--- src/rtl/arb_pkg.sv ---
`default_nettype none
// ============================================================================
// Module   : arb_pkg
// Brief    : Shared channel-index type and round-robin helper for rr_arbiter_4to1.
// Revision : 1.0 - initial release
// ============================================================================
package arb_pkg;

    localparam int NUM_CH = 4;

    typedef logic [1:0] ch_idx_t;

    // Relies on 2-bit overflow so channel 3 wraps back to channel 0.
    function automatic ch_idx_t rr_next(input ch_idx_t idx);
        return idx + 2'd1;
    endfunction

endpackage
`default_nettype wire

--- src/rtl/mux_4to1.sv ---
`default_nettype none
// ============================================================================
// Module   : mux_4to1
// Brief    : Library 4:1 bus multiplexer, sel=0 picks in_a ... sel=3 picks in_d.
// Revision : 1.0 - initial release
// ============================================================================
module mux_4to1 #(
    parameter int BUS_WIDTH = 4
) (
    input  logic [BUS_WIDTH-1:0] in_a,
    input  logic [BUS_WIDTH-1:0] in_b,
    input  logic [BUS_WIDTH-1:0] in_c,
    input  logic [BUS_WIDTH-1:0] in_d,
    input  logic [1:0]           sel,
    output logic [BUS_WIDTH-1:0] out
);

    always_comb begin
        out = in_a;
        case (sel)
            2'd0:    out = in_a;
            2'd1:    out = in_b;
            2'd2:    out = in_c;
            default: out = in_d;
        endcase
    end

endmodule
`default_nettype wire

--- src/rtl/rr_priority_enc.sv ---
`default_nettype none
// ============================================================================
// Module   : rr_priority_enc
// Brief    : Rotating priority encoder; first set req bit at or after ptr wins.
// Revision : 1.0 - initial release
// ============================================================================
module rr_priority_enc
    import arb_pkg::*;
(
    input  logic [NUM_CH-1:0] req,
    input  ch_idx_t           ptr,
    output ch_idx_t           winner,
    output logic              any
);

    ch_idx_t v_idx;
    logic    v_found;

    // With no request the winner falls back to ptr so the select is stable.
    always_comb begin
        winner  = ptr;
        any     = |req;
        v_idx   = ptr;
        v_found = 1'b0;
        for (int k = 0; k < NUM_CH; k++) begin
            v_idx = ptr + ch_idx_t'(k);
            if (!v_found && req[v_idx]) begin
                winner  = v_idx;
                v_found = 1'b1;
            end
        end
    end

endmodule
`default_nettype wire

--- src/rtl/rr_arbiter_4to1.sv ---
`default_nettype none
// ============================================================================
// Module   : rr_arbiter_4to1
// Brief    : 4-channel round-robin arbiter with registered output stage.
//            Optional packet locking enabled by macro RR_ARBITER_PKT_LOCK_EN.
// Revision : 1.0 - initial release
// ============================================================================
module rr_arbiter_4to1
    import arb_pkg::*;
#(
    parameter int BUS_WIDTH = 4
) (
    input  logic                 clk,
    input  logic                 rst_n,
    input  logic [NUM_CH-1:0]    in_valid,
`ifdef RR_ARBITER_PKT_LOCK_EN
    input  logic [NUM_CH-1:0]    in_last,
`endif
    input  logic [BUS_WIDTH-1:0] in_data_a,
    input  logic [BUS_WIDTH-1:0] in_data_b,
    input  logic [BUS_WIDTH-1:0] in_data_c,
    input  logic [BUS_WIDTH-1:0] in_data_d,
    output logic [NUM_CH-1:0]    in_ready,
    output ch_idx_t              arb_sel,
    output logic                 out_valid,
    output logic [BUS_WIDTH-1:0] out_data,
    output ch_idx_t              out_src,
    input  logic                 out_ready
);

    logic                 r_out_valid;
    logic [BUS_WIDTH-1:0] r_out_data;
    ch_idx_t              r_out_src;
    ch_idx_t              r_ptr;

    logic [NUM_CH-1:0]    w_req;
    ch_idx_t              w_winner;
    logic                 w_any;
    logic                 w_load;
    logic                 w_accept;
    ch_idx_t              w_ptr_nxt;
    logic [BUS_WIDTH-1:0] w_mux;

`ifdef RR_ARBITER_PKT_LOCK_EN
    logic    r_locked;
    ch_idx_t r_lock_ch;

    // While locked only the owning channel may win; if it drops valid, nobody does.
    assign w_req     = r_locked ? (in_valid & (4'b0001 << r_lock_ch)) : in_valid;
    assign w_ptr_nxt = in_last[w_winner] ? rr_next(w_winner) : r_ptr;

    always_ff @(posedge clk or negedge rst_n) begin
        if (!rst_n) begin
            r_locked  <= 1'b0;
            r_lock_ch <= '0;
        end else if (w_accept) begin
            r_locked  <= !in_last[w_winner];
            r_lock_ch <= w_winner;
        end
    end
`else
    assign w_req     = in_valid;
    assign w_ptr_nxt = rr_next(w_winner);
`endif

    rr_priority_enc u_enc (
        .req    (w_req),
        .ptr    (r_ptr),
        .winner (w_winner),
        .any    (w_any)
    );

    mux_4to1 #(.BUS_WIDTH(BUS_WIDTH)) u_mux (
        .in_a (in_data_a),
        .in_b (in_data_b),
        .in_c (in_data_c),
        .in_d (in_data_d),
        .sel  (arb_sel),
        .out  (w_mux)
    );

    // rst_n gates the accept so no channel sees ready while reset is held.
    assign w_load   = !r_out_valid || out_ready;
    assign w_accept = w_load && w_any && rst_n;
    assign in_ready = w_accept ? (4'b0001 << w_winner) : 4'b0000;
    assign arb_sel  = w_winner;

    always_ff @(posedge clk or negedge rst_n) begin
        if (!rst_n) begin
            r_out_valid <= 1'b0;
            r_out_data  <= '0;
            r_out_src   <= '0;
            r_ptr       <= '0;
        end else if (w_accept) begin
            r_out_valid <= 1'b1;
            r_out_data  <= w_mux;
            r_out_src   <= w_winner;
            r_ptr       <= w_ptr_nxt;
        end else if (w_load) begin
            r_out_valid <= 1'b0;
        end
    end

    assign out_valid = r_out_valid;
    assign out_data  = r_out_data;
    assign out_src   = r_out_src;

endmodule
`default_nettype wire

--- config.mk ---
export PLATFORM = asap7
export DESIGN_NAME = rr_arbiter_4to1
export DESIGN_NICKNAME = d
export VERILOG_FILES = /design/src/rtl/arb_pkg.sv /design/src/rtl/mux_4to1.sv /design/src/rtl/rr_priority_enc.sv /design/src/rtl/rr_arbiter_4to1.sv
export SDC_FILE = /design/constraint.sdc
export NUM_CORES = 1
export LEC_CHECK = 0
export ABC_AREA = 0
export BUFFER_PORTS_ARGS = -buffer_cell BUFx4_ASAP7_75t_R
export CORE_MARGIN = 1.5
export CORE_UTILIZATION = 52
export CORNER = WC
export CTS_CLUSTER_SIZE = 30
export DETAILED_ROUTE_END_ITERATION = 12
export PLACE_DENSITY_LB_ADDON = 0.15
export SYNTH_ARGS = -nofsm -noshare
export SYNTH_HDL_FRONTEND = slang
export SYNTH_SLANG_ARGS = --single-unit
export TNS_END_PERCENT = 10
--- constraint.sdc ---
# times in ps, capacitances in fF
create_clock -name clk -period 890 [get_ports clk]
set_input_delay 0 -clock clk [delete_from_list [all_inputs] [get_ports clk]]
set_output_delay 0 -clock clk [all_outputs]
set_load 10 [all_outputs]
### Word-level counts from Yosys, hierarchy flattened

Cells that the tools add are included.

* shift operators: 1
* $add $sub $neg: 4
* mux-type cells: 18
* reduce and logical (&&, ||, !) cells: 13
* magnitude comparators: 4
* equality and inequality tests: 2

Operators with widths (count)
* $lt 2x3->1 const B: 4
* $pmux 4 s3: 1
* $mux 1: 9
* $bmux 1 s2: 4
* $mux 2: 3
* $logic_and 1x1->1: 5
* $add 2x1->2 const B: 2
* $add 2x2->2 const B: 2
* $logic_not 1->1: 4
* $mux 4: 1
* $reduce_or 4->1: 1
* $shl 1x2->4 const A: 1
* $eq 2x1->1 const B: 1
* $eq 2x2->1 const B: 1
* $logic_not 2->1: 1
* $reduce_bool 2->1: 1
* $logic_or 1x1->1: 1

* word-level logic and storage cells: 46
* register bits after elaboration: 9
* bits of input ports: 23
* output and inout bits: 13

### Logic depth before layout (Yosys ltp)

Gate-level depths: netlist (run 1).

* depth in word-level cells: 14
* gate-level depth with buffers: 9
* depth with buffers taken out: 7

### Modules after synthesis

A second synthesis (run 1) with hierarchy kept.

* cell total of the unflattened synthesis: 94
* area total of the unflattened synthesis: 11.285 sq um

By module, submodules not included
* rr_arbiter_4to1: cells an instance 46, times used 1, seq. area each 3.412 sq um, area each 6.707 sq um
* mux_4to1: cells an instance 31, times used 1, seq. area each 0.000 sq um, area each 3.018 sq um
* rr_priority_enc: cells an instance 17, times used 1, seq. area each 0.000 sq um, area each 1.560 sq um

### Worst setup path before layout (run 1)

No wires, ideal clock.

* kind: register to register
* start point: register r_ptr[0]
* end point: register r_out_data[0], in the netlist out_data[0]
* required time: 855.0 ps
* buffers on the path: 1
* period minus slack after synthesis: 427.0 ps
* arrival time: 392.0 ps
* setup time: 35.0 ps
* cell stages (with the launch flop): 8
* setup slack: 463.0 ps
* cell sequence: DFFASRHQNx1 > OR3x1 > AND3x1 > AOI21x1 > BUFx3 > AOI211x1 > AOI211x1 > AO21x2

* longest elaborated chain between the ends: 14
* elaborated cells on any way between the ends: 27
* classes of those cells: add/sub (3); eq/ne (2); mux (15); reduce/logical (7)

RTL lines
* start: declaration: line rr_arbiter_4to1.sv:34 `ch_idx_t r_ptr;`
* start signal: assignment: line rr_arbiter_4to1.sv:98 `r_ptr <= w_ptr_nxt;`
* branches (longest 11 deep; another with $add 2x1->2)
* $mux 2 (*): line rr_priority_enc.sv:27 `if (!v_found && req[v_idx]) begin`
* via arb_sel[0]: line rr_arbiter_4to1.sv:24 `output ch_idx_t arb_sel,`
* $eq 2x2->1, or another cell as far along: line mux_4to1.sv:20 `case (sel)`
* $pmux 4 s3 (*): line mux_4to1.sv:20
* end signal: assignment: line rr_arbiter_4to1.sv:96 `r_out_data <= w_mux;`
* end: declaration: line rr_arbiter_4to1.sv:32 `logic [BUS_WIDTH-1:0] r_out_data;`

Mark *: on every way through the listed nets, which the timed path passes. The select of a mux whose other input is x is not followed.
A chain may end at the register's enable or synchronous reset.

### Worst setup path in the final report (run 1)

* start point: register r_ptr[0]
* end point: output in_ready[0]

* longest elaborated chain between the ends: 14
* elaborated cells on any way between the ends: 25
* classes of those cells: add/sub (3); shift (1); mux (15); reduce/logical (6)

RTL lines
* branches (longest 11 deep; another with $add 2x1->2)
* $mux 2 (*): line rr_priority_enc.sv:27
* $shl 1x2->4 (*): line rr_arbiter_4to1.sv:85 `assign in_ready = w_accept ? (4'b0001 << w_winner) : 4'b0000;`
* $mux 4 (*): line rr_arbiter_4to1.sv:85
* end: declaration: line rr_arbiter_4to1.sv:23 `output logic [NUM_CH-1:0] in_ready,`

Every way passes the cells marked *. The select of a mux whose other input is x is not followed.

==> flow_summary.toml, run 1 <==
[status]
status = "completed"

[sta]
final-hold-violation-count = 0
clock-skew-final_ps = 3.21
highest_clock_rate_ghz = 2.07
slew_viol_final = 0
rsz_0062_raised_after_global_routing = "no"
final.period_utilization = 0.542
maxSlewHeadroom = 0.429
fin_setup_tns_ps = 0
timing_worst_slew_pin_value_ps = 183
setup_viol = 0
period_needed_ps = 482

[clock_network]
clock_pin_transition_on_the_worst_setup_and_hold_timing_paths_ps = 29
cts_inserted_buffers = 3
tritoncts = "done"
ctsRootBufferMaster = "BUFx2"
clkLatencyLatePin_ps = 57
ctsLongestPathBuffers = 2
cts_num_sinks = 9
htree_levels = 1
post-cts-setup-buffer-count = 0

[floorplanning]
placement_rows = 16
die_height_um = 7.57
die_w_um = 7.57
fp.dieArea_um2 = 57.3
ios = 36
initial_core_util = 0.554
design.core.area_um2 = 19.6

[global_routing]
largest_net_degree_at_the_start_of_global_routing = 16
m2_usage = 0.0991
grt_util_m3 = 0.104
grt_pass1_wl_um = 401
grtUsageTotal = 0.0542
grt.overflow.total = 0
busiest_layer = "M3"
grt_use_m4 = 0.0228
grt_pass1_vias = 975

[final_layout]
layout-area-overhead-vs-synth_pct = 43.8
insertedDiodeCount = 0
layout_commonest_cell = "BUFx4"
regArea_um2 = 3.41
num-nets-final = 154
multi_input_area_um2 = 5.95
drive_gt1_frac = 0.477
nFillCells = 108
layout.cells.most_common_list = "BUFx4 (35), INVx1 (14), DFFASRHQNx1 (9), TIEHIx1 (9), BUFx2 (8)"
post-route-util = 0.796

[synthesis]
synth.largest_area_cell = "DFFASRHQNx1"
synthDistinctLibCells = 25
synth_sequential_area_ratio = 0.315
synthesis.area_per_instance_um2 = 0.131
yosys.area.top_type_share = 0.315
netlist_area_um2 = 10.8
yosys_register_bits = 9
postSynthCellCount = 83
synth_top_cells_by_area = "DFFASRHQNx1 (31%), AOI211x1 (8.1%), AOI21x1 (6.5%), INVx1 (5.6%), NAND2x1 (5.6%)"
yosys_warnings = 1

[worst_setup_path]
worst-setup-path-type = "flip-flop to output pin"
setup.worst_path.end_class = "output pin"
timing.critical_path.required_ps = 890
critPathArrivalTime_ps = 482
startpoint_type = "flip-flop"
critical_path.max_fanout = 12

[route]
detail_route.iter0.violations = 21
drt_pre_antenna_iters = 2
drt-vias-per-instance = 5.88
routed_wire_length_per_instance_um = 1.52
vias = 952
detail_route.wirelength_um = 247
drc = 0
route.antenna.remaining_nets = 0

[place]
port-buffer-count = 35
place_hpwl_um = 206
routabilityCongestion = 0.490

[power]
clkPwrFrac = 0.091
power_density_normalized_to_cell_area_nw_per_um2 = 4920
power_frac_comb = 0.684
p_int_uw = 37.9
power.net_switching_uw = 38.6
vdd.ir_drop.worst_uv = 2150
power_switching_share = 0.503
power_leakage_uw = 0.165
post-layout-total-power_uw = 76.8
flop_pwr_share = 0.225

[min_path]
holdCritPathClass = "input port to flip-flop"

[job]
max-cap-violations = 0
[repair_timing]
| action | in CTS | in global routing |
|---|---|---|
| setup endpoints to repair | 0 | 0 |
| hold buffers | 4 | 0 |
| hold endpoints to repair | 10 | 0 |
| resized for setup | 0 | 0 |
[logic make-up (layout without fill, tap and decap cells)]
family,after synthesis,after routing,share of synthesized area
xor+xnor,1,1,0.0148
simple gates,22,22,0.187
buf+inv,19,58,0.133
compound gates,31,31,0.347
other cells,1,9,0.00403
flops,9,9,0.315
[state kept, by name, summed over array words and instances, names as in the netlist]
register / count
r_ptr: 2
out_valid: 1
out_data: 4
out_src: 2
[metrics by stage]
stage,cells,worst slack [ps],instance area [µm²],hold slack (ps)
2_1_floorplan,91,463,11.2,-28.2
3_3_place_gp,154,466,15.0,6.48
3_5_place_dp,154,457,15.0,6.36
4_1_cts,162,409,15.6,10.4
5_1_grt,162,390,15.6,8.37
6_report,162,408,15.6,10.2
[synthesized netlist by cell type]
cell type and number:
DFFASRHQNx1 9, OA211x2 5, OR3x1 3, NOR2x1 2
NAND2x1 7, BUFx3 1, AND2x2 3, BUFx12f 2
AND3x1 3, TIEHIx1 1, AOI21x1 6, INVx1 14
XNOR2x2 1, AOI211x1 5, AO221x2 1, AO21x2 3
AO32x1 1, INVx8 1, OAI21x1 1, AND2x4 1
OR4x1 3, BUFx2 1, AO21x1 4, AO221x1 1
OA21x2 4
[path summary, 6_finish.rpt]
path | to | slack (ps) | from | depth (start not counted)
setup / recovery | in_ready[0] | 408 | r_ptr[0]$_DFFE_PN0P_ | 7
hold / removal | out_valid$_DFFE_PN0P_ | 10 | out_ready | 4
setup reg to reg | out_data[3]$_DFFE_PN0P_ | 455 | r_ptr[0]$_DFFE_PN0P_ | 6
hold reg to reg | out_data[1]$_DFFE_PN0P_ | 92 | out_data[1]$_DFFE_PN0P_ | 1
max in group asynchronous | out_data[1]$_DFFE_PN0P_ | 849 | rst_n | 4
min in group asynchronous | out_data[2]$_DFFE_PN0P_ | 19 | rst_n | 4
[area by class of cell]
cell class	count	area share
Timing Repair Buffer	39	0.248
Tie cell	9	0.0252
Multi-Input combinational cell	54	0.381
Clock buffer	4	0.0187
Sequential cell	9	0.219
Inverter	15	0.0486
Tap cell	32	0.0598
[power by group through the flow]
| stage | sequential, µW | combinational, µW | clock, µW |
|---|---|---|---|
| after floorplan | 17.1 | 44.7 | 0 |
| after global placement | 17.3 | 52.0 | 0 |
| after detailed placement | 17.5 | 52.3 | 0 |
| after CTS | 17.3 | 52.8 | 6.96 |
| after global routing | 17.5 | 54.4 | 7.51 |
| final | 17.2 | 52.5 | 6.99 |
[worst max-delay path: stages, from the launching register on]
cell and delay [ps]:
DFFASRHQNx1 123, NAND2x1 35, AO21x1 46, OA21x2 72, INVx8 30, OR3x1 49, INVx1 16, BUFx4 51
[layer usage]
layer | routed length, µm | part of all wire | vias to the layer above
M1 | - | - | 372
M6 | 0 | 0 | 0
M3 | 111 | 0.45 | 67
M4 | 27 | 0.11 | 22
M2 | 76 | 0.31 | 491
M7 | 0 | 0 | -
M5 | 31 | 0.13 | 0
(Power assumes the default switching activity.)
==> inputs of run 2 (changes only) <==
--- a/config.mk
+++ b/config.mk
@@ -5,10 +5,10 @@
 export SDC_FILE = /design/constraint.sdc
 export NUM_CORES = 1
 export LEC_CHECK = 0
-export ABC_AREA = 0
+export ABC_AREA = 1
 export BUFFER_PORTS_ARGS = -buffer_cell BUFx4_ASAP7_75t_R
 export CORE_MARGIN = 1.5
-export CORE_UTILIZATION = 52
+export CORE_UTILIZATION = 53
 export CORNER = WC
 export CTS_CLUSTER_SIZE = 30
 export DETAILED_ROUTE_END_ITERATION = 12
==> constraint.sdc (replaced) <==
# times in ps, capacitances in fF
create_clock -name clk -period 470 [get_ports clk]
set_input_delay 0 -clock clk [delete_from_list [all_inputs] [get_ports clk]]
set_output_delay 0 -clock clk [all_outputs]
set_load 10 [all_outputs]
==> run 2 against run 1 <==
Effect of this change: the flow now finishes with violations (setup timing); worst hold slack got worse by 3.7 ps; critical path depth rose by 7; final area rose by 71%; die area rose by 28%; count of clock-buffer cells in the layout did not move; first-iteration DRC count fell by 48%; global-route usage rose by 1.6 points; routed wire length rose by 83%; sequential share of layout area fell by 9.0 points; synthesized cell count rose by 77%; worst setup slack got worse by 510 ps; sequential cell count did not move; critical path type is now flip-flop to flip-flop; largest cell class unchanged.
==> flow_summary.toml, run 2 <==
[synthesis]
yosys_most_used_dff = "DFFASRHQNx1"
yosys.area.top_type_share = 0.209
ys_async_sr_fraction = 1.00
synthDistinctLibCells = 28
synth_top_cells_by_count = "INVx1 (28), NOR2x1 (26), AOI21x1 (14), OAI21x1 (14), NAND2x1 (13)"
yosys_register_bits = 9
postSynthCellCount = 147
yosys.cell_count.top_type = "INVx1"
synth_sequential_area_ratio = 0.209
netlist_area_um2 = 16.4
synth.largest_area_cell = "DFFASRHQNx1"
yosys_warnings = 1
synthesis.area_per_instance_um2 = 0.111
synth_top_cells_by_area = "DFFASRHQNx1 (21%), NOR2x1 (14%), AOI21x1 (10%), OAI21x1 (10%), INVx1 (7.5%)"

[sta]
slew_viol_final = 0
maxSlewHeadroom = 0.626
rsz_0062_raised_after_global_routing = "yes"
timing_worst_slew_pin_value_ps = 120
final-hold-violation-count = 0
period_needed_ps = 575
final.hold.worst_slack_ps = 6.52
setup_viol = 14
slack_of_the_critical_path_ps = -105
clock-skew-final_ps = 2.32
final.period_utilization = 1.22
highest_clock_rate_ghz = 1.74

[floorplanning]
fp.dieArea_um2 = 73.2
initial_core_util = 0.550
placement_rows = 20
die_height_um = 8.56
die_w_um = 8.56
ios = 36
design.core.area_um2 = 29.7

[global_routing]
grt.overflow.total = 0
largest_net_degree_at_the_start_of_global_routing = 10
grtUsageTotal = 0.0706
grt_pass1_vias = 1555
grt_pass1_wl_um = 704

[clock_network]
ctsLongestPathBuffers = 2
ctsRootBufferMaster = "BUFx2"
clkLatencyLatePin_ps = 58
cts_inserted_buffers = 3
cts_num_sinks = 9
htree_levels = 1
clock_pin_transition_on_the_worst_setup_and_hold_timing_paths_ps = 30
tritoncts = "done"

[final_layout]
drive_gt1_frac = 0.502
largest_reg_flops = 4
layout.cells.most_common_list = "BUFx2 (35), BUFx4 (30), INVx1 (25), NOR2x1 (23)"
num-nets-final = 265
final_cell_area_um2 = 26.6
layout_commonest_cell = "BUFx2"
layoutNonFillerInstCount = 281
layout-area-overhead-vs-synth_pct = 62.7
insertedDiodeCount = 0

[place]
place_hpwl_um = 308
routabilityCongestion = 0.492
dp_cells = 248
place_ws_ps = -75.0
port-buffer-count = 35
total_placed_instance_area_um2 = 22.8

[status]
status = "complete, but fails checks"
violations = "setup timing"

[worst_setup_path]
timing.critical_path.required_ps = 503
critPathArrivalTime_ps = 608
startpoint_type = "flip-flop"
setup.worst_path.end_class = "flip-flop"
worst-setup-path-type = "flip-flop to flip-flop"
critical_path.max_fanout = 5

[job]
max-cap-violations = 0

[route]
vias = 1586
m4_routed_wl_um = 41
wl_m2_um = 151
drc = 0
drt_pre_antenna_iters = 3
detail_route.iter0.violations = 11
drt-vias-per-instance = 5.64
wl_m3_um = 240
detail_route.wirelength_um = 451
route.antenna.remaining_nets = 0
dr_top_layer = "M5"
routed_wire_length_per_instance_um = 1.60

[min_path]
holdCritPathClass = "input port to flip-flop"
run 2: repair_timing:
item                                   CTS  global route
setup buffers                           16             4
pin swaps                               16            14
setup endpoints to repair               14            14
resized for setup                       25             8
gates cloned                             1             0
hold buffers                             8             0
endpoints found under the hold margin   13             0
run 2: final cells by class:
cell class | instances | area [µm²]
multi-input cells | 101 | 11.3
repair buffers | 86 | 8.31
flip-flops and latches | 9 | 3.41
fillers | 97 | 3.13
inverters | 32 | 1.56
well taps | 40 | 1.17
clock buffers | 4 | 0.423
tie cells | 9 | 0.394
run 2: logic make-up (layout without fill, tap and decap cells):
kind of cell           Yosys count  in the layout  share of synthesized area
buffers and inverters           36            122                      0.125
other                            1              9                    0.00267
XOR/XNOR                         4              4                     0.0401
AND/OR/NAND/NOR                 64             64                      0.392
AO/OA/AOI/OAI                   33             33                      0.232
flip-flops                       9              9                      0.209
run 2: metrics by stage:
| step | setup TNS [ps] | utilization |
|---|---|---|
| floorplan | -718 | - |
| global placement | -636 | 0.768 |
| detailed placement | -721 | 0.768 |
| CTS | -1066 | 0.875 |
| global route | -1422 | 0.895 |
| finish | -1186 | 0.895 |
run 2: worst max-delay path, cell delays in order (launching register included):
cell,delay (ps)
DFFASRHQNx1,109
BUFx6f,45
BUFx6f,30
OAI21x1,34
NOR2x1,42
NOR2x2,28
INVx3,18
OAI21x1,27
XOR2x2,63
BUFx2,41
AOI21x1,27
NAND2x1,22
NAND2x1,20
NOR2x1,21
AOI21x1,20
run 2: final timing paths:
kind | startpoint | endpoint | slack, ps | depth (start not counted)
max | r_ptr[0]$_DFFE_PN0P_ | out_data[1]$_DFFE_PN0P_ | -105 | 14
min | out_ready | out_valid$_DFFE_PN0P_ | 7 | 4
max reg2reg | r_ptr[0]$_DFFE_PN0P_ | out_data[1]$_DFFE_PN0P_ | -105 | 14
min reg2reg | out_valid$_DFFE_PN0P_ | out_valid$_DFFE_PN0P_ | 92 | 1
max in group asynchronous | rst_n | out_src[1]$_DFFE_PN0P_ | 429 | 4
min in group asynchronous | rst_n | out_data[3]$_DFFE_PN0P_ | 16 | 4
run 2: routing by layer:
layer	up-vias	track usage
M3	96	0.156
M7	-	0
M1	627	-
M6	0	0
M4	22	0.0200
M2	841	0.137
M5	0	0.0264
Power of run 2 is not shown: default switching activity piles up to over one toggle a cycle in this logic, so the estimate is an artifact.
==> inputs of run 3 (changes only) <==
--- a/config.mk
+++ b/config.mk
@@ -6,7 +6,7 @@
 export NUM_CORES = 1
 export LEC_CHECK = 0
 export ABC_AREA = 1
-export BUFFER_PORTS_ARGS = -buffer_cell BUFx4_ASAP7_75t_R
+export BUFFER_PORTS_ARGS = -buffer_cell BUFx2_ASAP7_75t_R
 export CORE_MARGIN = 1.5
 export CORE_UTILIZATION = 53
 export CORNER = WC
==> run 3 against run 2 <==
Effect of this change: clock skew up 1.2 ps; worst setup slack worse by 9.7 ps; cell count rose by 3.2%; routed wire length up 11%; the run still ends with setup timing unresolved; global-route usage fell by 0.24 points; non-clock buffer count up 9; critical path depth unchanged; via count rose by 4.0%.
==> flow_summary.toml, run 3 (synthesis gave the netlist of run 2 again) <==
[status]
status = "complete, but fails checks"
violations = "setup timing"

[clock_network]
tritoncts = "done"
cts_num_sinks = 9
ctsRootBufferMaster = "BUFx2"
cts_inserted_buffers = 3
htree_levels = 1
clkLatencyLatePin_ps = 58
clock_pin_transition_on_the_worst_setup_and_hold_timing_paths_ps = 29
ctsLongestPathBuffers = 2

[worst_setup_path]
regToRegSetupSlack_ps = -115
critPathLaunch = "r_ptr[0]$_DFFE_PN0P_"
cpLargestDelayFamily = "simple AND/OR/NAND/NOR gates"
worst-path-buf-inv = 4
worst-setup-path-type = "flip-flop to flip-flop"
r2r-start = "r_ptr[0]$_DFFE_PN0P_"
timing.critical_path.to = "out_data[0]$_DFFE_PN0P_"
critical_path_max_stage_delay_ps = 109
critPathSlowestCell = "DFFASRHQNx1"
timing.critical_path.required_ps = 500
critPathArrivalTime_ps = 615
setup.worst_path.end_class = "flip-flop"
startpoint_type = "flip-flop"
crit-reg2reg-capture = "out_data[0]$_DFFE_PN0P_"
worst_r2r_path_depth = 14
path_cells = "BUFx6f, NAND2x1, OAI21x1, NOR2x1, NOR2x2, INVx3, OAI21x1, BUFx3, XOR2x2, BUFx6f, OAI21x1, NOR2x1, NOR3x1, AOI21x1"
cp_common_cell = "OAI21x1"
critical_path.max_fanout = 6
cp_num_cells = 14

[floorplanning]
design.core.area_um2 = 29.7
fp.dieArea_um2 = 73.2
die_height_um = 8.56
placement_rows = 20
die_w_um = 8.56
ios = 36
initial_core_util = 0.550

[final_layout]
layout-area-overhead-vs-synth_pct = 61.8
largest_reg_flops = 4
insertedDiodeCount = 0
layoutNonFillerInstCount = 290
final_cell_area_um2 = 26.5
layout_commonest_cell = "BUFx2"
num-nets-final = 274
drive_gt1_frac = 0.516
nFillCells = 109
layout.cells.most_common_list = "BUFx2 (76), INVx1 (26), NOR2x1 (22)"

[min_path]
holdCritPathClass = "input port to flip-flop"

[sta]
timing_worst_slew_pin_value_ps = 121
maxSlewHeadroom = 0.622
slack_of_the_critical_path_ps = -115
fin_setup_tns_ps = -1341
rsz_0062_raised_after_global_routing = "yes"
period_needed_ps = 585
slew_viol_final = 0
setup_viol = 14
highest_clock_rate_ghz = 1.71
final.period_utilization = 1.24
final-hold-violation-count = 0
clock-skew-final_ps = 3.49

[place]
total_placed_instance_area_um2 = 21.9
place_ws_ps = -78.5
port-buffer-count = 35
routabilityCongestion = 0.491
dp_cells = 248
place_hpwl_um = 304

[route]
vias = 1649
m4_routed_wl_um = 37
routed_wire_length_per_instance_um = 1.72
wl_m2_um = 161
route.antenna.remaining_nets = 0
drc = 0
detail_route.iter0.violations = 6
detail_route.wirelength_um = 499
drt_pre_antenna_iters = 3
drt-vias-per-instance = 5.69
wl_m3_um = 276

[global_routing]
grt.overflow.total = 0
grtUsageTotal = 0.0681
grt_pass1_vias = 1514
grt_pass1_wl_um = 671
largest_net_degree_at_the_start_of_global_routing = 10

[job]
max-cap-violations = 0
==> run 3: what timing repair did <==
| item | 4_1_cts | 5_1_grt |
|---|---|---|
| resized for setup | 20 | 16 |
| hold buffers | 14 | 4 |
| hold endpoints to repair | 14 | 3 |
| setup buffers | 10 | 9 |
| pin swaps | 11 | 20 |
| gates cloned | 1 | 0 |
| endpoints found under the setup margin | 14 | 14 |
==> run 3: layout make-up <==
type	count	area, µm²	area share
Inverter	32	1.53	0.0579
Timing Repair Buffer	95	8.25	0.312
Multi-Input combinational cell	101	11.4	0.431
Clock buffer	4	0.292	0.0110
Tap cell	40	1.17	0.0441
Tie cell	9	0.394	0.0149
Sequential cell	9	3.41	0.129
==> run 3: routing by layer <==
| metal | part of all wire | track usage |
|---|---|---|
| M7 | 0 | 0 |
| M6 | 0 | 0 |
| M5 | 0.050 | 0.0352 |
| M4 | 0.074 | 0.0157 |
| M3 | 0.55 | 0.149 |
| M2 | 0.32 | 0.129 |
==> run 3: per-stage QoR <==
| stage | utilization | hold slack [ps] |
|---|---|---|
| final | 0.890 | 0.277 |
| after detailed placement | 0.735 | 7.68 |
| after global routing | 0.890 | -0.265 |
| after CTS | 0.825 | 0.751 |
| after floorplan | - | -28.2 |
| after global placement | 0.735 | 7.21 |
==> run 3: worst min path at each step <==
stage,slack [ps],cells past startpoint,startpoint,to
2_1_floorplan,-28,0,rst_n,out_data[0]$_DFFE_PN0P_
3_3_place_gp,7,1,rst_n,out_data[3]$_DFFE_PN0P_
3_5_place_dp,8,1,rst_n,out_data[3]$_DFFE_PN0P_
4_1_cts,0.8,5,in_data_a[0],out_data[0]$_DFFE_PN0P_
5_1_grt,-0.3,4,in_data_c[0],out_data[0]$_DFFE_PN0P_
6_report,0.3,4,in_data_c[0],out_data[0]$_DFFE_PN0P_
==> run 3: tightest hold or removal path, cell delays in order <==
cell and delay (ps):
BUFx2 23, BUFx2 28, AOI21x1 18, AOI21x1 14
Power of run 3 is left out for the same reason.
